--- src/rtl/spi_alu_slave.sv ---
// SPI target: receives an 8-bit command frame {op, a, b} LSB first and returns a 4-bit ALU result LSB first.
// Define SLAVE_MISO_TRISTATE_EN to float miso outside the result window.
module spi_alu_slave (
    input  logic sclk,
    input  logic rst_n,
    input  logic cs,
    input  logic mosi,
    output logic miso
);

    typedef enum logic [1:0] {
        IDLE = 2'd0,
        RX   = 2'd1,
        TX   = 2'd2,
        DONE = 2'd3
    } state_t;

    state_t     state_reg, state_next;
    logic [2:0] cnt_reg, cnt_next;
    logic [7:0] shift_reg, shift_next;
    logic [3:0] result_reg, result_next;
    logic       miso_reg, miso_next;

    logic [2:0] bit_idx;
    logic [7:0] frame;
    logic [2:0] op_a;
    logic [2:0] op_b;
    logic [1:0] opcode;
    logic [3:0] alu_result;

    // The IDLE edge captures bit 0 while the counter still reads zero.
    assign bit_idx = (state_reg == IDLE) ? 3'd0 : cnt_reg;

    // Frame view with the bit sampled on this edge already merged in, so the
    // eighth capture can feed the ALU without waiting another edge.
    genvar gi;
    generate
        for (gi = 0; gi < 8; gi++) begin : g_frame
            assign frame[gi] = (bit_idx == 3'(gi)) ? mosi : shift_reg[gi];
        end
    endgenerate

    assign op_b   = frame[2:0];
    assign op_a   = frame[5:3];
    assign opcode = frame[7:6];

    always_comb begin
        alu_result = 4'd0;
        case (opcode)
            2'b00:   alu_result = {1'b0, op_a} + {1'b0, op_b};
            2'b01:   alu_result = {1'b0, op_a} - {1'b0, op_b};
            2'b10:   alu_result = {1'b0, op_a & op_b};
            default: alu_result = {1'b0, op_a | op_b};
        endcase
    end

    always_ff @(negedge sclk) begin
        if (!rst_n) begin
            state_reg  <= IDLE;
            cnt_reg    <= 3'd0;
            shift_reg  <= 8'd0;
            result_reg <= 4'd0;
            miso_reg   <= 1'b0;
        end else begin
            state_reg  <= state_next;
            cnt_reg    <= cnt_next;
            shift_reg  <= shift_next;
            result_reg <= result_next;
            miso_reg   <= miso_next;
        end
    end

    always_comb begin
        state_next  = state_reg;
        cnt_next    = cnt_reg;
        shift_next  = shift_reg;
        result_next = result_reg;
        miso_next   = miso_reg;

        if (cs) begin
            state_next  = IDLE;
            cnt_next    = 3'd0;
            shift_next  = 8'd0;
            result_next = 4'd0;
            miso_next   = 1'b0;
        end else begin
            case (state_reg)
                IDLE: begin
                    shift_next = frame;
                    cnt_next   = 3'd1;
                    miso_next  = 1'b0;
                    state_next = RX;
                end
                RX: begin
                    shift_next = frame;
                    if (cnt_reg == 3'd7) begin
                        result_next = alu_result;
                        miso_next   = alu_result[0];
                        cnt_next    = 3'd0;
                        state_next  = TX;
                    end else begin
                        cnt_next = cnt_reg + 3'd1;
                    end
                end
                TX: begin
                    if (cnt_reg == 3'd3) begin
                        miso_next  = 1'b0;
                        cnt_next   = 3'd0;
                        state_next = DONE;
                    end else begin
                        miso_next = result_reg[cnt_reg[1:0] + 2'd1];
                        cnt_next  = cnt_reg + 3'd1;
                    end
                end
                DONE: begin
                    miso_next = 1'b0;
                end
                default: begin
                    state_next = IDLE;
                    cnt_next   = 3'd0;
                    miso_next  = 1'b0;
                end
            endcase
        end
    end

`ifdef SLAVE_MISO_TRISTATE_EN
    assign miso = (state_reg == TX) ? miso_reg : 1'bz;
`else
    assign miso = miso_reg;
`endif

endmodule

--- config.mk ---
export PLATFORM = ihp-sg13g2
export DESIGN_NAME = spi_alu_slave
export DESIGN_NICKNAME = d
export VERILOG_FILES = /design/src/rtl/spi_alu_slave.sv
export SDC_FILE = /design/constraint.sdc
export NUM_CORES = 1
export LEC_CHECK = 0
export BUFFER_PORTS_ARGS = -buffer_cell sg13g2_buf_2
export CORE_MARGIN = 20
export CORE_UTILIZATION = 65
export DETAILED_ROUTE_END_ITERATION = 7
export PLACE_DENSITY = 0.84
export SLEW_MARGIN = 20
export SYNTH_ARGS = -nofsm -noshare
export SYNTH_HDL_FRONTEND = slang
export SYNTH_SLANG_ARGS = --single-unit
--- constraint.sdc ---
create_clock -name sclk -period 3.25 [get_ports sclk]
set_input_delay 0.1625 -clock sclk [delete_from_list [all_inputs] [get_ports sclk]]
set_output_delay 0.1625 -clock sclk [all_outputs]
set_load 0.01 [all_outputs]
# Yosys cells after proc, flatten, opt, wreduce, memory -nomap -nowiden
# Index checks and enable logic that the tools add are counted.
word_totals:
  memories: 0
  ff_bits: 18
  ramBits: 0
  rom_bits: 0
  wordCells: 59
  latch_bits: 0
  output_inout_bits: 1
  inputBits: 4
op_classes:
  multipliers: 0
  eq_ne: 16
  n_shift: 0
  div: 0
  n_mux: 21
  bitwise_logic: 3
  magnitude_cmp: 1
  n_reduce_logical: 9
  n_addsub: 4
ops:
  columns: ["op", "n"]
  rows:
  - ["$eq 3x3->1 const B", 5]
  - ["$pmux 4 s3", 1]
  - ["$mux 1", 11]
  - ["$eq 3x2->1 const B", 3]
  - ["$mux 3", 3]
  - ["$pmux 3 s3", 1]
  - ["$eq 2x2->1 const B", 3]
  - ["$pmux 2 s3", 1]
  - ["$reduce_or 2->1", 3]
  - ["$add 3x3->4", 1]
  - ["$eq 2x1->1 const B", 2]
  - ["$logic_not 2->1", 2]
  - ["$mux 2", 2]
  - ["$ne 2x2->1 const B", 2]
  - ["$sub 3x3->4", 1]
  - ["$add 3x1->3 const B", 1]
  - ["$and 3x3->3", 1]
  - ["$eq 3x1->1 const B", 1]
  - ["$logic_not 3->1", 1]
  - ["$lt 2x3->1 const B", 1]
  - ["$or 3x3->3", 1]
  - ["$pmux 1 s3", 1]
  - ["$reduce_and 3->1", 1]
  - ["$reduce_bool 3->1", 1]
  - ["other kinds (4)", 4]

# Longest topological paths before layout
# Gate-level depths: netlist of run 1.
logic_depth:
  ltp_word: 8
  ltp_mapped: 11
  ltp_nobuf: 8

==> results of run 1 <==
-- cells by family after synthesis --
family	Yosys count
buffers and inverters	27
AOI/OAI and AO/OA	53
other	1
DFF	18
muxes	14
and+or+nand+nor	97
xor gates and xnor gates	3
-- Yosys cell counts, drive strengths merged (2+ instances only) --
master,count
nor2,29
nor3,11
a221oi,8
nand2,20
nor2b,3
buf,18
mux2,13
dfrbpq,18
a21oi,22
nand3,11
nor4,2
o21ai,12
nand2b,7
or3,2
inv,9
xnor2,3
and3,2
and2,5
nand4,3
a22oi,7
a21o,4
-- cell type report --
class	count	area [um^2]	area share, %
Timing Repair Buffer	26	196	6.33
Clock inverter	20	109	3.52
Clock buffer	5	45.4	1.47
Sequential cell	18	882	28.5
Tie cell	18	131	4.22
Inverter	8	43.5	1.41
Multi-Input combinational cell	167	1690	54.5
-- how the worst min path moves through the flow --
stage / start / end / slack, ns / depth (start not counted)
finish: result_reg[2] / result_reg[2] / 0.29 / 2
detailed placement: result_reg[2] / result_reg[2] / 0.28 / 2
CTS: result_reg[2] / result_reg[2] / 0.29 / 2
floorplan: result_reg[2] / result_reg[2] / 0.27 / 2
global placement: result_reg[2] / result_reg[2] / 0.28 / 2
global route: result_reg[2] / result_reg[2] / 0.31 / 2
-- power by group through the flow --
stage | Combinational, mW | Clock, mW | Sequential (mW)
floorplan | 0.0248 | 0.0249 | 0.306
global placement | 0.0278 | 0.0249 | 0.306
detailed placement | 0.0290 | 0.0249 | 0.307
CTS | 0.0291 | 0.138 | 0.304
global route | 0.0332 | 0.159 | 0.304
finish | 0.0301 | 0.138 | 0.304
-- worst max-delay path: cells and delay by family --
kind | cells | cell delay [ns]
and+or+nand+nor | 4 | 0.47
AOI/OAI and AO/OA | 3 | 0.39
buffers and inverters | 4 | 0.45
-- routing by layer --
metal,vias up,part of all wire (%)
Metal1,841,-
Metal2,776,51
Metal3,95,40
Metal4,4,8.8
Metal5,-,0.29
==> results.json, run 1 <==
{
  "post_dp_cell_area_um2": 2940,
  "arrival_ns": 1.47,
  "antenna_found_initial": 0,
  "ant_nets": 0,
  "hold_class": "reg -> reg",
  "synth-compound-area-share_pct": 19.5,
  "synth-seq-cells": 18,
  "firstDrtPassIters": 4,
  "path_max_fanout": 8,
  "fin_util_pct": 77.8,
  "fin_area_um2": 3090,
  "wl_metal4_um": 460,
  "io-pin-count": 5,
  "synth-xor-area-share_pct": 1.54,
  "r2r_start": "cnt_reg[0]",
  "die_width_um": 106,
  "cts_max_level": 2,
  "drtIter0Drc": 123,
  "status": "complete, no violations",
  "p_sw_mw": 0.109,
  "cp-startpoint": "mosi",
  "setup_slack_ns": 0.252,
  "clk_pin_slew_ns": 0.03,
  "slew_viol_final": 0,
  "ctsHoldBuffers": 0,
  "reg2regPathDepth": 9,
  "busiest_layer": "Metal2",
  "wirelength_um": 5210,
  "synth_cells": 213,
  "reg2reg_slack_ns": 1.27,
  "peakVddDrop_mv": 0.915,
  "critPathCapture": "result_reg[3]",
  "ctsResizeCount": 0,
  "well_tap_count": 0,
  "finalSetupTns_ns": 0,
  "clk_latency_ns": 0.24,
  "ys_warn_count": 1,
  "port_buffers": 4,
  "syn-cell-area_um2": 2830,
  "cts_buffers": 5,
  "setup_viol": 0,
  "diodes": 0,
  "overflow": 0,
  "initial_core_util_pct": 71.1,
  "grt_setup_unrepaired": "false",
  "grt.metal2_usage_pct": 20.2,
  "yosys.area.top_type": "dfrbpq_1",
  "wl_metal3_um": 2080,
  "clkPwrFrac_pct": 29.3,
  "use_metal4_pct": 0,
  "slowest_delay_ns": 0.19,
  "fp.dieArea_um2": 11200,
  "synth_area_leaders": "dfrbpq_1 (31%), mux2_1 (8.3%), nor2_1 (7.4%)",
  "total_power_mw": 0.472,
  "final_cell_mix": "nor2_1 (29), inv_1 (28), a21oi_1 (22), buf_1 (22), nand2_1 (20)",
  "drive_above_1_share_pct": 3.44,
  "hold_violations": 0,
  "slew_headroom_pct": 87.0,
  "grtUsageTotal_pct": 7.16,
  "grt_start_max_net_pins": 9,
  "crit_slowest_cell": "nand4_1",
  "power_density_nw_per_um2": 153,
  "p_leak_nw": 68.4,
  "worst_pin_slew_ns": 0.326,
  "pre_cts_slack_ns": 0.0616,
  "fin_skew_ns": 0.0242,
  "place_congestion": 0.453,
  "vias_per_cell": 6.55,
  "dp_cells": 238,
  "sw_frac_of_total_pct": 23.1,
  "area_growth_pct": 9.36,
  "synthDistinctLibCells": 27,
  "synth_top_area_share_pct": 31.2,
  "dpl.hpwl_um": 4080,
  "root_buffer": "buf_2",
  "drt-metal2-wl_um": 2660,
  "vias": 1716,
  "cts_setup_buffers": 0,
  "final_common_cell": "nor2_1",
  "maxCapViolations": 0,
  "syn_area_per_cell_um2": 13.3,
  "path_cells": "buf_2 > inv_1 > or3_1 > a221oi_1 > buf_1 > buf_1 > nor3_1 > a221oi_1 > nand4_1 > a21o_1 > nand3_1",
  "nets": 266,
  "ys_seq_area_share_pct": 31.2,
  "grt_util_metal3_pct": 9.81,
  "grt_pass1_wl_um": 8860,
  "synth_top_flop_cell": "dfrbpq_1",
  "yosys.area_share.simple_pct": 28.9,
  "internal_power_mw": 0.363,
  "grt_pass1_vias": 1543,
  "cp-end-kind": "flop",
  "seq_power_share_pct": 64.3,
  "clock_sinks": 18,
  "core_area_um2": 3980,
  "clock_path_buffers": 2,
  "num-fill-cells": 182,
  "routedWlPerCell_um": 19.9,
  "rows": 16,
  "die_h_um": 106,
  "drc": 0,
  "largest_register_ffs": 8,
  "reg2reg_to": "result_reg[2]",
  "layoutNonFillerInstCount": 262,
  "p_comb_share_pct": 6.4,
  "synthMuxAreaShare_pct": 9.69,
  "start_kind": "primary input",
  "drv_fanout": 0,
  "critical_path_class": "in -> reg",
  "synth_comb_area_leader": "simple AND/OR/NAND/NOR gates",
  "crit_required_ns": 1.73,
  "hold-worst-slack_ns": 0.292,
  "tritoncts": "built"
}
No activity file was read; power rests on OpenSTA's default activity.
==> run 2: changes to the inputs <==
--- a/config.mk
+++ b/config.mk
@@ -6,7 +6,7 @@
 export NUM_CORES = 1
 export LEC_CHECK = 0
 export BUFFER_PORTS_ARGS = -buffer_cell sg13g2_buf_2
-export CORE_MARGIN = 20
+export CORE_MARGIN = 17
 export CORE_UTILIZATION = 65
 export DETAILED_ROUTE_END_ITERATION = 7
 export PLACE_DENSITY = 0.84
==> run 2 against run 1 <==
Against the previous run:
- first-iteration DRC count grew 45%
- worst setup slack got worse by 0.021 ns
- hold slack worse by 0.0011 ns
- register-to-register slack about the same
- non-clock buffer count is 1 lower
- utilization up 0.85 points
- routed wire length fell by 0.23%
- critical endpoint unchanged
==> results.json, run 2 (synthesized netlist as in run 1, its figures left out) <==
{
  "status": "complete, no violations",
  "port_buffers": 4,
  "cts_max_level": 2,
  "tritoncts": "built",
  "post_dp_cell_area_um2": 2960,
  "fin_area_um2": 3100,
  "well_tap_count": 0,
  "nets": 265,
  "crit_required_ns": 1.71,
  "overflow": 0,
  "worst_pin_slew_ns": 0.273,
  "p_leak_nw": 67.3,
  "slew_viol_final": 0,
  "largest_register_ffs": 8,
  "critical_path_class": "in -> reg",
  "drtIter0Drc": 178,
  "place_congestion": 0.489,
  "slew_headroom_pct": 89.1,
  "busiest_layer": "Metal2",
  "use_metal4_pct": 0.348,
  "cts_buffers": 5,
  "core_area_um2": 3950,
  "clock_sinks": 18,
  "start_kind": "primary input",
  "grt.metal2_usage_pct": 21.6,
  "routedWlPerCell_um": 19.9,
  "maxCapViolations": 0,
  "antenna_found_initial": 0,
  "grtUsageTotal_pct": 7.99,
  "wirelength_um": 5200,
  "arrival_ns": 1.48,
  "drv_fanout": 0,
  "peakVddDrop_mv": 1.63,
  "final_common_cell": "nor2_1",
  "hold_class": "reg -> reg",
  "dpl.hpwl_um": 3970,
  "drc": 0,
  "vias_per_cell": 6.26,
  "grt_util_metal3_pct": 11.4,
  "hold_violations": 0,
  "rows": 16,
  "num-fill-cells": 173,
  "grt_start_max_net_pins": 9,
  "cts_setup_buffers": 0,
  "clk_latency_ns": 0.24,
  "drive_above_1_share_pct": 4.21,
  "grt_pass1_wl_um": 8800,
  "cp-end-kind": "flop",
  "clk_pin_slew_ns": 0.03,
  "ctsResizeCount": 0,
  "clock_path_buffers": 2,
  "path_max_fanout": 8,
  "die_width_um": 100,
  "diodes": 0,
  "ctsHoldBuffers": 0,
  "setup_slack_ns": 0.231,
  "grt_setup_unrepaired": "false",
  "die_h_um": 100,
  "grt_pass1_vias": 1549,
  "finalSetupTns_ns": 0,
  "power_density_nw_per_um2": 151,
  "ant_nets": 0,
  "hold-worst-slack_ns": 0.291,
  "final_cell_mix": "nor2_1 (29), inv_1 (28), a21oi_1 (22)",
  "area_growth_pct": 9.75,
  "fin_skew_ns": 0.0324,
  "vias": 1633,
  "initial_core_util_pct": 71.6,
  "root_buffer": "buf_2",
  "firstDrtPassIters": 4,
  "setup_viol": 0,
  "fp.dieArea_um2": 9990,
  "io-pin-count": 5,
  "pre_cts_slack_ns": 0.0511
}
## run 2: changes by cell type in the layout (fill, tap and decap cells not counted), sizes merged
| cell | previous run | this run |
|---|---|---|
| buf | 31 | 30 |
## run 2: final timing paths
check / to / from / depth (start not counted) / slack, ns
setup reg to reg: result_reg[3] / cnt_reg[0] / 11 / 1.26
hold reg to reg: result_reg[2] / result_reg[2] / 2 / 0.29
hold / removal: result_reg[2] / result_reg[2] / 2 / 0.29
setup / recovery: result_reg[3] / mosi / 11 / 0.23
## run 2: through the flow
| stage | util, % | std cells | total power, mW |
|---|---|---|---|
| after floorplan | - | 230 | 0.356 |
| final | 78.6 | 261 | 0.470 |
| after CTS | 78.6 | 261 | 0.470 |
| after global placement | 74.9 | 237 | 0.359 |
| after global routing | 78.6 | 261 | 0.492 |
| after detailed placement | 74.9 | 237 | 0.360 |
## run 2: per-layer routing
| layer | routed length (um) | share of wire [%] |
|---|---|---|
| Metal5 | 44 | 0.85 |
| Metal4 | 358 | 6.9 |
| Metal3 | 2070 | 40 |
| Metal2 | 2730 | 52 |
## run 2: area by class of cell
type	count	area [um^2]	area share [%]
Multi-Input combinational cell	167	1690	54.4
Sequential cell	18	882	28.4
Timing Repair Buffer	25	207	6.66
Tie cell	18	131	4.21
Clock inverter	20	109	3.51
Clock buffer	5	45.4	1.46
Inverter	8	43.5	1.40
## run 2: critical path, stage by stage
cell and delay [ns]:
buf_2 0.06, inv_1 0.04, or3_1 0.16, a221oi_1 0.13, buf_2 0.15, buf_1 0.14, nor2_1 0.08, a221oi_1 0.18
nand4_1 0.19, a21o_1 0.15, nand3_1 0.04
## run 2: power by group
part | switching [mW] | internal [mW] | total, mW
clock | 0.0863 | 0.0498 | 0.136
combinational | 0.0191 | 0.0110 | 0.0301
sequential | 0.00149 | 0.302 | 0.304
==> run 3: changes to the inputs <==
--- a/config.mk
+++ b/config.mk
@@ -7,9 +7,10 @@
 export LEC_CHECK = 0
 export BUFFER_PORTS_ARGS = -buffer_cell sg13g2_buf_2
 export CORE_MARGIN = 17
-export CORE_UTILIZATION = 65
+export CORE_UTILIZATION = 50
 export DETAILED_ROUTE_END_ITERATION = 7
-export PLACE_DENSITY = 0.84
+export GPL_ROUTABILITY_DRIVEN = 0
+export PLACE_DENSITY = 0.67
 export SLEW_MARGIN = 20
 export SYNTH_ARGS = -nofsm -noshare
 export SYNTH_HDL_FRONTEND = slang
==> run 3 against run 2 <==
Against the previous run:
- cell area up 0.76%
- routed wire length up 2.5%
- critical path depth unchanged
- total power up 5.3%
- hold slack better by 0.0051 ns
- via count up 1.8%
- flip-flop and latch count unchanged
- first-iteration DRC count down 8.4%
==> results.json, run 3 (synthesized netlist as in run 1, its figures left out) <==
{
  "clock_path_buffers": 2,
  "finalSetupTns_ns": 0,
  "reg2reg_slack_ns": 1.29,
  "clock_sinks": 18,
  "initial_core_util_pct": 52.6,
  "io-pin-count": 5,
  "critical_path_class": "in -> reg",
  "vias": 1662,
  "rows": 19,
  "diodes": 0,
  "path_cells": "buf_2 > inv_1 > or3_1 > a221oi_1 > buf_1 > buf_1 > mux2_1 > a221oi_1 > o21ai_1 > nand4_1 > o21ai_1",
  "maxCapViolations": 0,
  "ant_nets": 0,
  "drc": 0,
  "slew_viol_final": 0,
  "reg2regPathDepth": 11,
  "fp.dieArea_um2": 11900,
  "critPathCapture": "result_reg[2]",
  "ctsHoldBuffers": 0,
  "crit_required_ns": 1.68,
  "worst_pin_slew_ns": 0.317,
  "drtIter0Drc": 163,
  "sw_frac_of_total_pct": 21.2,
  "crit_buf_inv": 4,
  "reg2reg_to": "result_reg[2]",
  "firstDrtPassIters": 4,
  "clkPwrFrac_pct": 32.4,
  "cts_buffers": 5,
  "drive_above_1_share_pct": 3.42,
  "ctsResizeCount": 0,
  "hold-worst-slack_ns": 0.296,
  "grt_pass1_vias": 1605,
  "cts_setup_buffers": 0,
  "tritoncts": "built",
  "wirelength_um": 5330,
  "status": "complete, no violations",
  "setup_viol": 0,
  "internal_power_mw": 0.390,
  "routedWlPerCell_um": 20.3,
  "vias_per_cell": 6.32,
  "seq_power_share_pct": 61.5,
  "die_width_um": 109,
  "grt_start_max_net_pins": 9,
  "slew_headroom_pct": 87.3,
  "overflow": 0,
  "core_area_um2": 5380,
  "cts_max_level": 2,
  "grtUsageTotal_pct": 6.70,
  "nets": 267,
  "largest_register_ffs": 8,
  "grt_setup_unrepaired": "false",
  "crit_slowest_cell": "or3_1",
  "slowest_delay_ns": 0.16,
  "peakVddDrop_mv": 1.22,
  "r2r_start": "cnt_reg[1]",
  "grt_pass1_wl_um": 9230,
  "final_common_cell": "nor2_1",
  "cp-startpoint": "mosi",
  "clk_latency_ns": 0.19,
  "clk_pin_slew_ns": 0.03,
  "path_max_fanout": 6,
  "power_density_nw_per_um2": 158,
  "p_leak_nw": 146,
  "fin_skew_ns": 0.00786,
  "total_power_mw": 0.495,
  "drv_fanout": 0,
  "die_h_um": 109,
  "root_buffer": "buf_4",
  "cp_num_cells": 11,
  "final_cell_mix": "nor2_1 (29), inv_1 (28), buf_1 (23)",
  "num-fill-cells": 319,
  "hold_violations": 0,
  "arrival_ns": 1.51,
  "start_kind": "primary input",
  "well_tap_count": 0,
  "port_buffers": 4,
  "p_comb_share_pct": 6.1,
  "hold_class": "reg -> reg",
  "antenna_found_initial": 0,
  "p_sw_mw": 0.105,
  "dpl.hpwl_um": 4190,
  "cp_top_family": "compound AO/OA/AOI/OAI gates",
  "cp-end-kind": "flop",
  "area_growth_pct": 10.6
}
[run 3: how the worst min path moves through the flow]
stage	from	endpoint	slack [ns]	cells past startpoint
floorplan	result_reg[2]	result_reg[2]	0.27	2
CTS	result_reg[2]	result_reg[2]	0.30	2
finish	result_reg[2]	result_reg[2]	0.30	2
detailed placement	result_reg[2]	result_reg[2]	0.29	2
global route	result_reg[2]	result_reg[2]	0.32	2
global placement	result_reg[2]	result_reg[2]	0.29	2
[run 3: layout make-up]
type                    instances  area (um^2)  share of cell area [%]
repair buffers                 27          203                    6.50
clock inverters                20          109                    3.48
multi-input cells             167         1690                    53.9
flip-flops and latches         18          882                    28.2
clock buffers                   5         72.6                    2.32
tie cells                      18          131                    4.18
inverters                       8         43.5                    1.39
[run 3: routing by layer]
layer | part of all wire [%] | global-route usage [%] | wire length (um) | vias up
Metal2 | 53 | 18.4 | 2840 | 736
Metal4 | 7.3 | 0 | 388 | 0
Metal5 | 0 | 0 | 0 | -
Metal1 | - | - | - | 845
Metal3 | 39 | 9.57 | 2100 | 81
[run 3: worst register-to-register path: stages, from the launching register on]
cell and delay [ns]:
dfrbpq_1 0.20, buf_1 0.17, nand3_1 0.19, nor2_1 0.14, a221oi_1 0.11, buf_1 0.13, buf_1 0.12, mux2_1 0.14
a221oi_1 0.20, or3_1 0.14, nand4_1 0.15, o21ai_1 0.12
[run 3: power by group through the flow]
stage | combinational (mW) | sequential [mW] | clock, mW
global route | 0.0332 | 0.304 | 0.187
detailed placement | 0.0291 | 0.307 | 0.0249
floorplan | 0.0248 | 0.306 | 0.0249
global placement | 0.0283 | 0.307 | 0.0249
finish | 0.0301 | 0.304 | 0.160
CTS | 0.0292 | 0.304 | 0.161
[run 3: per-stage QoR]
stage               worst slack [ns]  std cells  utilization (%)  area (um^2)
floorplan                      0.132        230                -         2950
global placement              0.0953        239             54.9         2950
detailed placement           0.00682        239             54.9         2950
CTS                            0.199        263             58.2         3130
global route                   0.102        263             58.2         3130
finish                         0.163        263             58.2         3130
